`src/rtl/timing_engine_pkg.sv`:
```
// Shared types and default timing constants for the timing-engine Stage2 blocks.
package timing_engine_pkg;

  // Sequencer states; encoding is free, outputs are decoded explicitly.
  typedef enum logic [2:0] {
    IDLE     = 3'd0,
    WAIT_PLL = 3'd1,
    RAMP     = 3'd2,
    RX_ON    = 3'd3,
    ISO_HOLD = 3'd4
  } te_state_e;

  localparam int TE_SETTLE_CYCLES_DEF  = 4;
  localparam int TE_RAMP_CYCLES_DEF    = 8;
  localparam int TE_TIMEOUT_CYCLES_DEF = 256;

  // True for states in which a Stage1 isolation episode forces ISO_HOLD.
  function automatic logic te_iso_sensitive(input te_state_e s);
    return (s == WAIT_PLL) || (s == RAMP) || (s == RX_ON);
  endfunction

endpackage

```
`src/rtl/te_iso_capture.sv`:
```
// Isolation clamp and capture flops for Stage1 signals entering a Stage2 consumer.
// While isolated, Stage1 outputs are forced to 0 before they are captured.
module te_iso_capture (
  input  logic ck,
  input  logic arst,
  input  logic iso_in,
  input  logic pll_in,
  input  logic fs_in,
  output logic pll_q,
  output logic fs_q,
  output logic iso_q
);

  logic pll_d;
  logic fs_d;
  logic iso_d;

  // Clamp Stage1 values with the isolation indication.
  always_comb begin
    pll_d = pll_in & ~iso_in;
    fs_d  = fs_in & ~iso_in;
    iso_d = iso_in;
  end

  // One-cycle capture stage; all Stage1-derived state starts cleared.
  always_ff @(posedge ck or negedge arst) begin
    if (!arst) begin
      pll_q <= 1'b0;
      fs_q  <= 1'b0;
      iso_q <= 1'b0;
    end else begin
      pll_q <= pll_d;
      fs_q  <= fs_d;
      iso_q <= iso_d;
    end
  end

endmodule

```
`src/rtl/te_stage2_rx_seq.sv`:
```
// Stage2 receive sequencer: qualifies the Stage1 PLL and sequences radioEnable/radioRxEn.
// Optional PLL watchdog is compiled in with `define TE_PLL_TIMEOUT_EN.
module te_stage2_rx_seq
  import timing_engine_pkg::*;
#(
  parameter int SETTLE_CYCLES  = TE_SETTLE_CYCLES_DEF,
  parameter int RAMP_CYCLES    = TE_RAMP_CYCLES_DEF,
  parameter int TIMEOUT_CYCLES = TE_TIMEOUT_CYCLES_DEF
) (
  input  logic ck,
  input  logic arst,
  input  logic isolateM1,
  input  logic enableReq,
  input  logic pllSettled,
  input  logic tArstFs,
  output logic radioEnable,
  output logic radioRxEn,
  output logic pllTimeout
);

  localparam int SETTLE_W = $clog2(SETTLE_CYCLES + 1);
  localparam int RAMP_W   = $clog2(RAMP_CYCLES + 1);
  localparam logic [SETTLE_W-1:0] SETTLE_LAST = SETTLE_W'(SETTLE_CYCLES - 1);
  localparam logic [RAMP_W-1:0]   RAMP_LAST   = RAMP_W'(RAMP_CYCLES - 1);

  // Reject degenerate timing at elaboration.
  if (SETTLE_CYCLES < 1 || RAMP_CYCLES < 1 || TIMEOUT_CYCLES < 1) begin : g_param_check
    $error("te_stage2_rx_seq: SETTLE/RAMP/TIMEOUT_CYCLES must be >= 1");
  end

  logic pll_q;
  logic fs_q;
  logic iso_q;

  te_iso_capture u_capture (
    .ck     (ck),
    .arst   (arst),
    .iso_in (isolateM1),
    .pll_in (pllSettled),
    .fs_in  (tArstFs),
    .pll_q  (pll_q),
    .fs_q   (fs_q),
    .iso_q  (iso_q)
  );

  te_state_e             state_q, state_d;
  logic [SETTLE_W-1:0]   settle_cnt_q, settle_cnt_d;
  logic [RAMP_W-1:0]     ramp_cnt_q, ramp_cnt_d;
  logic                  radio_en_q, radio_en_d;
  logic                  radio_rx_q, radio_rx_d;
  logic                  start_ok;

`ifdef TE_PLL_TIMEOUT_EN
  localparam int WD_W = $clog2(TIMEOUT_CYCLES + 1);
  localparam logic [WD_W-1:0] WD_LAST = WD_W'(TIMEOUT_CYCLES - 1);

  logic [WD_W-1:0] wd_cnt_q, wd_cnt_d;
  logic            wd_block_q, wd_block_d;
  logic            pll_timeout_q, pll_timeout_d;

  // After a timeout, the request must be withdrawn before a new attempt.
  assign start_ok   = ~wd_block_q;
  assign pllTimeout = pll_timeout_q;

  // Watchdog state: count, re-arm block and the one-cycle timeout pulse.
  always_ff @(posedge ck or negedge arst) begin
    if (!arst) begin
      wd_cnt_q      <= '0;
      wd_block_q    <= 1'b0;
      pll_timeout_q <= 1'b0;
    end else begin
      wd_cnt_q      <= wd_cnt_d;
      wd_block_q    <= wd_block_d;
      pll_timeout_q <= pll_timeout_d;
    end
  end
`else
  assign start_ok   = 1'b1;
  assign pllTimeout = 1'b0;
`endif

  // State, counters and registered outputs.
  always_ff @(posedge ck or negedge arst) begin
    if (!arst) begin
      state_q      <= IDLE;
      settle_cnt_q <= '0;
      ramp_cnt_q   <= '0;
      radio_en_q   <= 1'b0;
      radio_rx_q   <= 1'b0;
    end else begin
      state_q      <= state_d;
      settle_cnt_q <= settle_cnt_d;
      ramp_cnt_q   <= ramp_cnt_d;
      radio_en_q   <= radio_en_d;
      radio_rx_q   <= radio_rx_d;
    end
  end

  // Next state: fast shutdown, then request withdrawal, then isolation, then normal flow.
  always_comb begin
    state_d      = state_q;
    settle_cnt_d = settle_cnt_q;
    ramp_cnt_d   = ramp_cnt_q;
`ifdef TE_PLL_TIMEOUT_EN
    wd_cnt_d      = wd_cnt_q;
    wd_block_d    = wd_block_q & enableReq;
    pll_timeout_d = 1'b0;
`endif
    if (fs_q) begin
      state_d = IDLE;
    end else if (!enableReq) begin
      state_d = IDLE;
    end else if (iso_q && te_iso_sensitive(state_q)) begin
      state_d = ISO_HOLD;
    end else begin
      case (state_q)
        IDLE: begin
          if (start_ok) begin
            state_d      = WAIT_PLL;
            settle_cnt_d = '0;
          end
        end
        WAIT_PLL: begin
          if (pll_q) begin
            if (settle_cnt_q == SETTLE_LAST) begin
              state_d    = RAMP;
              ramp_cnt_d = RAMP_LAST;
            end else begin
              settle_cnt_d = settle_cnt_q + 1'b1;
            end
          end else begin
            settle_cnt_d = '0;
          end
`ifdef TE_PLL_TIMEOUT_EN
          // Watchdog only fires when no other exit was taken this cycle.
          if (state_d == WAIT_PLL) begin
            if (wd_cnt_q == WD_LAST) begin
              state_d       = IDLE;
              pll_timeout_d = 1'b1;
              wd_block_d    = 1'b1;
            end else begin
              wd_cnt_d = wd_cnt_q + 1'b1;
            end
          end
`endif
        end
        RAMP: begin
          if (!pll_q) begin
            state_d      = WAIT_PLL;
            settle_cnt_d = '0;
          end else if (ramp_cnt_q == '0) begin
            state_d = RX_ON;
          end else begin
            ramp_cnt_d = ramp_cnt_q - 1'b1;
          end
        end
        RX_ON: begin
          if (!pll_q) begin
            state_d      = WAIT_PLL;
            settle_cnt_d = '0;
          end
        end
        ISO_HOLD: begin
          // Lock state from before isolation is not trusted: always re-qualify.
          if (!iso_q) begin
            state_d      = WAIT_PLL;
            settle_cnt_d = '0;
          end
        end
        default: state_d = IDLE;
      endcase
    end
`ifdef TE_PLL_TIMEOUT_EN
    // Every fresh entry into WAIT_PLL starts a new watchdog period.
    if (state_d == WAIT_PLL && state_q != WAIT_PLL) begin
      wd_cnt_d = '0;
    end
`endif
  end

  // Outputs decoded from the next state so they move on the same edge as the state.
  always_comb begin
    radio_en_d = (state_d != IDLE);
    radio_rx_d = (state_d == RX_ON);
  end

  assign radioEnable = radio_en_q;
  assign radioRxEn   = radio_rx_q;

endmodule

```
`config.mk`:
```
export PLATFORM = ihp-sg13g2
export DESIGN_NAME = te_stage2_rx_seq
export DESIGN_NICKNAME = d
export VERILOG_FILES = /design/src/rtl/timing_engine_pkg.sv /design/src/rtl/te_iso_capture.sv /design/src/rtl/te_stage2_rx_seq.sv
export SDC_FILE = /design/constraint.sdc
export NUM_CORES = 1
export LEC_CHECK = 0
export BUFFER_PORTS_ARGS = -buffer_cell sg13g2_buf_2
export CAP_MARGIN = 20
export CORE_AREA = 18 18 81 84
export DETAILED_ROUTE_END_ITERATION = 7
export DIE_AREA = 0 0 99 102
export PLACE_DENSITY_LB_ADDON = 0.08
export SYNTH_ARGS = -nofsm -noshare
export SYNTH_HDL_FRONTEND = slang
export SYNTH_HIERARCHICAL = 1
export SYNTH_SLANG_ARGS = --single-unit
export TNS_END_PERCENT = 50
```
`constraint.sdc`:
```
create_clock -name ck -period 2.27 [get_ports ck]
set_input_delay 0.227 -clock ck [delete_from_list [all_inputs] [get_ports ck]]
set_output_delay 0.227 -clock ck [all_outputs]
set_load 0.02 [all_outputs]
```
==> results of run 1 <==
## cell usage after synthesis, types with 2 or more instances
cell type  count
nand2_1        4
a21oi_1        5
a21o_1         2
or3_1          2
nor2b_1        7
a221oi_1       3
nor3_2         2
and4_1         3
inv_1          7
nor4_1         2
nor3_1         2
dfrbpq_1      15
o21ai_1        9
and2_1         3
nand2b_1       4
nand3b_1       3
nor2_1         6
## kinds of logic after synthesis
group                  Yosys count  share of synthesized area (%)
muxes                            1                           1.20
AOI/OAI and AO/OA               21                           14.7
buffers and inverters           10                           5.54
and+or+nand+nor                 43                           29.3
other                            1                          0.482
DFF                             15                           48.8
## routing by layer
| metal | part of all wire (%) | GRT usage, % | wire length, um | up-vias |
|---|---|---|---|---|
| Metal1 | - | - | - | 354 |
| Metal2 | 54 | 9.21 | 1300 | 292 |
| Metal3 | 45 | 6.47 | 1090 | 5 |
| Metal4 | 0.91 | 0 | 22 | 0 |
| Metal5 | 0 | 0 | 0 | - |
## state kept, by name, summed over array words and instances, names as in the netlist
name and count:
radioEnable 1, radioRxEn 1, ramp_cnt_q 4, settle_cnt_q 3
state_q 3, u_capture/fs_q 1, u_capture/iso_q 1, u_capture/pll_q 1
## final cells by class
cell class / count / area, um2
timing repair buffer: 10 / 85.3
fill: 266 / 2410
tie: 1 / 7.26
sequential: 15 / 735
inverter: 7 / 38.1
multi-input combinational: 65 / 680
clock buffer: 5 / 45.4
clock inverter: 1 / 5.44
## through the flow
step	instance area [um2]	hold WS, ns
floorplan	1510	0.253
global placement	1550	0.272
detailed placement	1550	0.269
CTS	1600	0.135
global route	1600	0.117
finish	1600	0.139
## final timing paths
check                                              endpoint  slack [ns]  cells past startpoint
worst max-delay path              ramp_cnt_q[2]$_DFFE_PN0P_        1.23                      4
worst min-delay path              u_capture/iso_q$_DFF_PN0_        0.14                      1
worst max register to register    ramp_cnt_q[2]$_DFFE_PN0P_        1.23                      4
worst min register to register  settle_cnt_q[2]$_DFFE_PN0P_        0.28                      2
max in group asynchronous          u_capture/fs_q$_DFF_PN0_        1.67                      2
min in group asynchronous             radioEnable$_DFF_PN0_        0.30                      1
## power breakdown
group	internal [mW]	switching [mW]
combinational	0.0153	0.0197
sequential	0.363	0.00589
clock	0.0448	0.0620
==> flow_summary.ini, run 1 <==
[grt]
antenna_found_initial = 0
gr-total-overflow = 0
grt_max_degree = 9
grt_pass1_wl_um = 4090
grt_usage_pct = 3.86
grt_pass1_vias = 692

[layout]
diodes = 0
final_cell_mix = dfrbpq_1 (15), buf_2 (12), o21ai_1 (9), inv_1 (8), nor2b_1 (7)
layoutNonFillerInstCount = 104
fin_util_pct = 39.8
fin_nets = 111
final_common_cell = dfrbpq_1
drive_above_1_share_pct = 17.3
area_delta_synth_final_pct = 6.02

[clock_network]
ctsResizeCount = 0
post-cts-setup-buffer-count = 0
clk_latency_ns = 0.19
cts_buffer_depth = 2
htreeDepth = 2
cts_buffers = 5
clkSlewWorstSetupHoldPaths_ns = 0.05
hold_buffers = 0
cts_root_buffer = buf_2
cts_tree = built
cts_sinks = 15

[floorplan]
die_w_um = 99
initial_utilization_pct = 37.6
die_area_um2 = 10100
placementRows = 17
taps = 0
core_um2 = 4010
die_y_um = 102
pin_count = 9

[detailed_routing]
avgViaCountPerCell = 6.26
ant_nets = 0
drc = 0
routed_wl_um = 2420
drt-initial-drc-count = 46
vias = 651
avgRoutedWirePerCell_um = 23.3
first_pass_iters = 4

[power_and_ir_drop]
leakage_nw = 153
vdd_drop_max_mv = 2.17
power.total_mw = 0.511
p_per_area_nw_per_um2 = 320

[setup_path]
start_kind = flip-flop
critPathBufInv = 0
endpoint_kind = flip-flop
critPathKind = reg -> reg
required_ns = 2.32
slowest_stage = dfrbpq_1
critPathTopFamily = simple AND/OR/NAND/NOR gates
cp.arrival_ns = 1.09
cp_max_fo = 6
regToRegStartpoint = settle_cnt_q[0]$_DFFE_PN0P_
cp_slowest_stage_delay_ns = 0.24
worstSetupStartpoint = settle_cnt_q[0]$_DFFE_PN0P_
path_cells = nand3b_1, nor3_2, o21ai_1, a221oi_1

[logic_synthesis]
synth_ff_type = dfrbpq_1
synthesis.nets = 97
post-synth-top-area-cell = dfrbpq_1
syn-cell-area_um2 = 1510
synth.avg_cell_area_um2 = 16.5
ys_warn_count = 4
ys_seq_area_share_pct = 48.8
postSynthCellCount = 91
synth.area.top_cells = dfrbpq_1 (49%), o21ai_1 (5.4%), nor2b_1 (4.2%)
synth_top_area_share_pct = 48.8
ys_ff_latch = 15
ys_types = 29

[flow_run]
cap_violations = 0

[sta]
timing.fmax_ghz = 0.963
relSlewSlack_pct = 89.8
hold_viol_final = 0
setup_viol = 0
fin_crit_ns = 1.04
finalSetupTns_ns = 0
drv_fanout = 0
period_share_pct = 45.7
rsz0062_at_grt = no
slew_violations = 0
final.setup.worst_slack_ns = 1.23
worst_slew_pin_slew_ns = 0.255
skew_ns = 0.0103

[placed_design]
place_congestion = 0.475
hpwl_um = 1780
place_ws_ns = 1.25
placed_cells = 98
io_buffers = 7

[worst_hold_path]
hold_start = isolateM1
hold_class = in -> reg

[outcome]
status = finished clean
Note: power is estimated with default switching activity, not from simulation.
==> run 2: changes to the inputs <==
- clock period: 2.27 -> 1 ns (I/O delays scaled with it)
==> run 2 against run 1 <==
Compared with the run above:
- clock power grew 130%
- sequential power is 130% higher
- wire length hardly changed
- via count up 4.3%
- total power rose by 130%
- clock skew is 0.0060 ns lower
- cell area rose by 7.5%
- worst setup slack got worse by 1.2 ns
- register-to-register slack worse by 1.2 ns
- highest routed layer unchanged
- critical endpoint is now radioEnable$_DFF_PN0_
- sequential share of layout area shrank 3.1 points
==> flow_summary.ini, run 2 (synthesis results as in run 1) <==
[outcome]
status = finished clean

[layout]
largestRegisters = ramp_cnt_q: 4 flops, settle_cnt_q: 3 flops, state_q: 3 flops
postLayoutCellArea_um2 = 1720
top_register = ramp_cnt_q
fin_nets = 122
layoutNonFillerInstCount = 115
final_cell_mix = buf_2 (15), dfrbpq_1 (14), o21ai_1 (9), inv_1 (8), buf_1 (8)
diodes = 0
final_common_cell = buf_2
drive_above_1_share_pct = 20.9
fin_util_pct = 42.8
largest_reg_flops = 4
area_delta_synth_final_pct = 14.0

[setup_path]
critPathKind = reg -> reg
endpoint_kind = flip-flop
slowest_stage = a221oi_1
required_ns = 1.06
cpMostUsedCell = o21ai_1
critPathTopFamily = compound AO/OA/AOI/OAI gates
cp.arrival_ns = 1.01
cp_slowest_stage_delay_ns = 0.26
start_kind = flip-flop
path_cells = buf_4, buf_2, o21ai_1, a221oi_1, o21ai_1
critPathBufInv = 2
cp_max_fo = 8

[clock_network]
cts_sinks = 15
cts_buffers = 5
clk_latency_ns = 0.19
cts_tree = built
cts_root_buffer = buf_2
clkSlewWorstSetupHoldPaths_ns = 0.05
htreeDepth = 2
cts_buffer_depth = 2

[sta]
period_share_pct = 95.0
setup_viol = 0
relSlewSlack_pct = 89.9
finalSetupTns_ns = 0
hold_viol_final = 0
skew_ns = 0.00431
drv_fanout = 0
worst_slew_pin_slew_ns = 0.254
fin_crit_ns = 0.950
slew_violations = 0
timing.fmax_ghz = 1.05

[grt]
antenna_found_initial = 0
grtUsagemetal4_pct = 0
grt_busiest_layer = Metal2
gr-usage-metal2_pct = 9.17
grt_usage_pct = 3.80
grtUsagemetal3_pct = 6.28
grt_pass1_vias = 700
grt_max_degree = 9
gr-total-overflow = 0
grt_pass1_wl_um = 4010

[power_and_ir_drop]
internal-power_mw = 0.975
leakage_nw = 149
vdd_drop_max_mv = 4.56
p_comb_share_pct = 8.3
pwr-share-seq_pct = 71.1
power.switching_mw = 0.200
p_per_area_nw_per_um2 = 685
power.total_mw = 1.18
p_clk_share_pct = 20.6
swShare_pct = 17.1

[flow_run]
cap_violations = 0

[detailed_routing]
avgViaCountPerCell = 5.90
routed_wl_um = 2420
vias = 679
drt-initial-drc-count = 41
ant_nets = 0
drc = 0
first_pass_iters = 4
avgRoutedWirePerCell_um = 21.0

[placed_design]
placed_cells = 106
place_congestion = 0.475
hpwl_um = 1790
io_buffers = 7
place_area_um2 = 1630

[floorplan]
initial_utilization_pct = 37.6
core_um2 = 4010
pin_count = 9
die_area_um2 = 10100
die_y_um = 102
taps = 0
die_w_um = 99
placementRows = 17

[worst_hold_path]
hold_class = in -> reg
run 2: per-stage QoR:
stage / hold WS (ns) / worst slack (ns)
2_1_floorplan: 0.132 / 0.154
5_1_grt: 0.0278 / -0.00105
6_report: 0.0565 / 0.0503
3_5_place_dp: 0.209 / 0.0571
4_1_cts: 0.00516 / 0.0332
3_3_place_gp: 0.208 / 0.0681
run 2: per-layer routing:
metal | routed length, um | vias up
Metal5 | 0 | -
Metal3 | 1090 | 6
Metal4 | 29 | 0
Metal2 | 1300 | 297
Metal1 | - | 376
run 2: path summary, 6_finish.rpt:
path | depth (start not counted) | slack, ns | endpoint | start
worst max-delay path | 5 | 0.05 | radioEnable$_DFF_PN0_ | state_q[2]$_DFF_PN0_
worst min-delay path | 2 | 0.06 | u_capture/pll_q$_DFF_PN0_ | pllSettled
worst max register to register | 5 | 0.05 | radioEnable$_DFF_PN0_ | state_q[2]$_DFF_PN0_
worst min register to register | 1 | 0.28 | ramp_cnt_q[3]$_DFFE_PN0P_ | ramp_cnt_q[3]$_DFFE_PN0P_
max in group asynchronous | 2 | 0.62 | ramp_cnt_q[3]$_DFFE_PN0P_ | arst
min in group asynchronous | 1 | 0.16 | u_capture/pll_q$_DFF_PN0_ | arst
run 2: worst reg2reg max path, delay by kind of cell (launching register included):
| family | cells | stage delay, ns |
|---|---|---|
| compound gates | 3 | 0.43 |
| buf+inv | 2 | 0.21 |
| flops | 1 | 0.19 |
run 2: power by group through the flow:
stage / registers (mW) / clock network, mW / logic [mW]
3_5_place_dp: 0.846 / 0 / 0.0939
6_report: 0.835 / 0.242 / 0.0977
5_1_grt: 0.835 / 0.284 / 0.109
2_1_floorplan: 0.848 / 0 / 0.0587
4_1_cts: 0.834 / 0.255 / 0.0946
3_3_place_gp: 0.845 / 0 / 0.0946
run 2: repair_timing:
item                                    4_1_cts  5_1_grt
setup buffers                                 0        2
hold buffers                                  0        1
gates resized for setup                       0        2
hold endpoints to repair                      0        1
endpoints found under the setup margin        0        2
run 2: cell type report:
type / count / area, um2
sequential: 15 / 737
clock inverter: 1 / 5.44
multi-input combinational: 65 / 680
tie: 1 / 7.26
inverter: 7 / 38.1
clock buffer: 5 / 45.4
fill: 259 / 2290
timing repair buffer: 21 / 203
==> run 3: changes to the inputs <==
--- a/config.mk
+++ b/config.mk
@@ -13,2 +13,3 @@
 export PLACE_DENSITY_LB_ADDON = 0.08
+export SETUP_SLACK_MARGIN = 0.2
 export SYNTH_ARGS = -nofsm -noshare
@@ -17,2 +18,2 @@
 export SYNTH_SLANG_ARGS = --single-unit
-export TNS_END_PERCENT = 50
+export TNS_END_PERCENT = 20
==> constraint.sdc (replaced) <==
create_clock -name ck -period 1 [get_ports ck]
set_input_delay 0.2 -clock ck [delete_from_list [all_inputs] [get_ports ck]]
set_output_delay 0.2 -clock ck [all_outputs]
set_load 0.02 [all_outputs]
==> run 3 against run 2 <==
Compared with the run above:
- via count grew 3.5%
- sequential power grew 0.8%
- highest routed layer unchanged
- non-clock buffer count grew 6
==> flow_summary.ini, run 3 (synthesis results as in run 1) <==
[outcome]
status = finished clean

[sta]
setup_viol = 0
hold_viol_final = 0
timing.fmax_ghz = 1.12
slew_violations = 0
worst_slew_pin_slew_ns = 0.204
drv_fanout = 0
rsz0062_at_grt = yes
finalSetupTns_ns = 0
fin_crit_ns = 0.891
skew_ns = 0.00550
period_share_pct = 89.1
relSlewSlack_pct = 91.9

[clock_network]
clkSlewWorstSetupHoldPaths_ns = 0.05
cts_buffer_depth = 2
cts_buffers = 5
cts_root_buffer = buf_2
htreeDepth = 2
cts_sinks = 15
cts_tree = built
clk_latency_ns = 0.18

[power_and_ir_drop]
power.switching_mw = 0.198
p_per_area_nw_per_um2 = 672
vdd_drop_max_mv = 3.59
leakage_nw = 142
pwr-share-seq_pct = 70.5
swShare_pct = 16.6
internal-power_mw = 0.997
p_clk_share_pct = 21.9
p_comb_share_pct = 7.6

[grt]
grtUsagemetal3_pct = 5.80
antenna_found_initial = 0
grt_busiest_layer = Metal2
grtUsagemetal4_pct = 0
grt_max_degree = 9
gr-total-overflow = 0
grt_usage_pct = 3.95
grt_pass1_vias = 710
grt_pass1_wl_um = 4190
gr-usage-metal2_pct = 10.5

[layout]
final_cell_mix = buf_2 (18), buf_1 (15), o21ai_1 (9), inv_1 (8), dfrbpq_1 (8)
fin_nets = 128
largest_reg_flops = 4
diodes = 0
final_common_cell = buf_2
drive_above_1_share_pct = 26.8
layoutNonFillerInstCount = 123
top_register = ramp_cnt_q
largestRegisters = ramp_cnt_q: 4 flops, settle_cnt_q: 3 flops, state_q: 3 flops
area_delta_synth_final_pct = 18.2

[setup_path]
critPathKind = reg -> reg
start_kind = flip-flop
cp_max_fo = 8
endpoint_kind = flip-flop
required_ns = 1.06
cp.arrival_ns = 0.95

[floorplan]
pin_count = 9
die_y_um = 102
placementRows = 17
taps = 0
die_w_um = 99
die_area_um2 = 10100
core_um2 = 4010
initial_utilization_pct = 37.6

[detailed_routing]
drc = 0
ant_nets = 0
vias = 703
routed_wl_um = 2540
avgRoutedWirePerCell_um = 20.6
avgViaCountPerCell = 5.72
first_pass_iters = 4
drt-initial-drc-count = 38

[placed_design]
placed_cells = 104
hpwl_um = 1880
place_congestion = 0.475
io_buffers = 7

[worst_hold_path]
hold_class = in -> reg

[flow_run]
cap_violations = 0
## run 3: cell count changes in the layout (fill, tap and decap cells not counted)
| cell | change |
|---|---|
| buf_1 | +7 |
| dfrbpq_1 | -6 |
| dfrbpq_2 | +6 |
| buf_2 | +3 |
| buf_4 | -1 |
| dlygate4sd3_1 | -1 |
| nand2b_1 | -1 |
| nand2b_2 | +1 |
## run 3: cell type report
type / instances / area (um2)
inverter: 7 / 38.1
fill: 272 / 2230
multi-input combinational: 65 / 686
timing repair buffer: 27 / 236
clock inverter: 1 / 5.44
tie: 1 / 7.26
sequential: 15 / 748
clock buffer: 7 / 59.9
## run 3: routing by layer
metal / part of all wire (%) / routed length (um)
Metal2: 55 / 1390
Metal3: 41 / 1040
Metal4: 4.1 / 104
Metal5: 0 / 0
## run 3: final timing paths
kind / start / end / slack (ns) / cells past startpoint
max: state_q[2]$_DFF_PN0_ / radioEnable$_DFF_PN0_ / 0.11 / 5
min: isolateM1 / u_capture/iso_q$_DFF_PN0_ / 0.11 / 1
max reg2reg: state_q[2]$_DFF_PN0_ / radioEnable$_DFF_PN0_ / 0.11 / 5
min reg2reg: ramp_cnt_q[3]$_DFFE_PN0P_ / ramp_cnt_q[3]$_DFFE_PN0P_ / 0.28 / 1
max in group asynchronous: arst / ramp_cnt_q[1]$_DFFE_PN0P_ / 0.51 / 2
min in group asynchronous: arst / state_q[2]$_DFF_PN0_ / 0.26 / 1
## run 3: power by group through the flow
stage | Clock (mW) | Sequential [mW] | Combinational, mW
global placement | 0 | 0.849 | 0.0836
floorplan | 0 | 0.849 | 0.0587
detailed placement | 0 | 0.850 | 0.0833
global route | 0.312 | 0.842 | 0.102
CTS | 0.282 | 0.841 | 0.0870
finish | 0.262 | 0.842 | 0.0910
## run 3: timing repair
item,4_1_cts,5_1_grt
pin swaps,7,5
setup buffers,6,5
hold buffers,0,0
gates resized for setup,7,2
setup endpoints to repair,11,11
## run 3: stage by stage
stage	util [%]	instance area [um2]	total power [mW]	hold WS, ns	setup slack (ns)
2_1_floorplan	-	1510	0.908	0.232	0.158
3_3_place_gp	39.9	1600	0.932	0.266	0.0342
3_5_place_dp	39.9	1600	0.933	0.272	0.0988
4_1_cts	43.3	1740	1.21	0.0985	0.106
5_1_grt	44.4	1780	1.26	0.0808	0.0412
6_report	44.4	1780	1.20	0.112	0.109
## run 3: critical path, cell delays in order (launching register included)
cell	delay [ns]
dfrbpq_2	0.21
buf_8	0.08
buf_2	0.09
a21oi_1	0.07
a221oi_1	0.22
o21ai_1	0.10
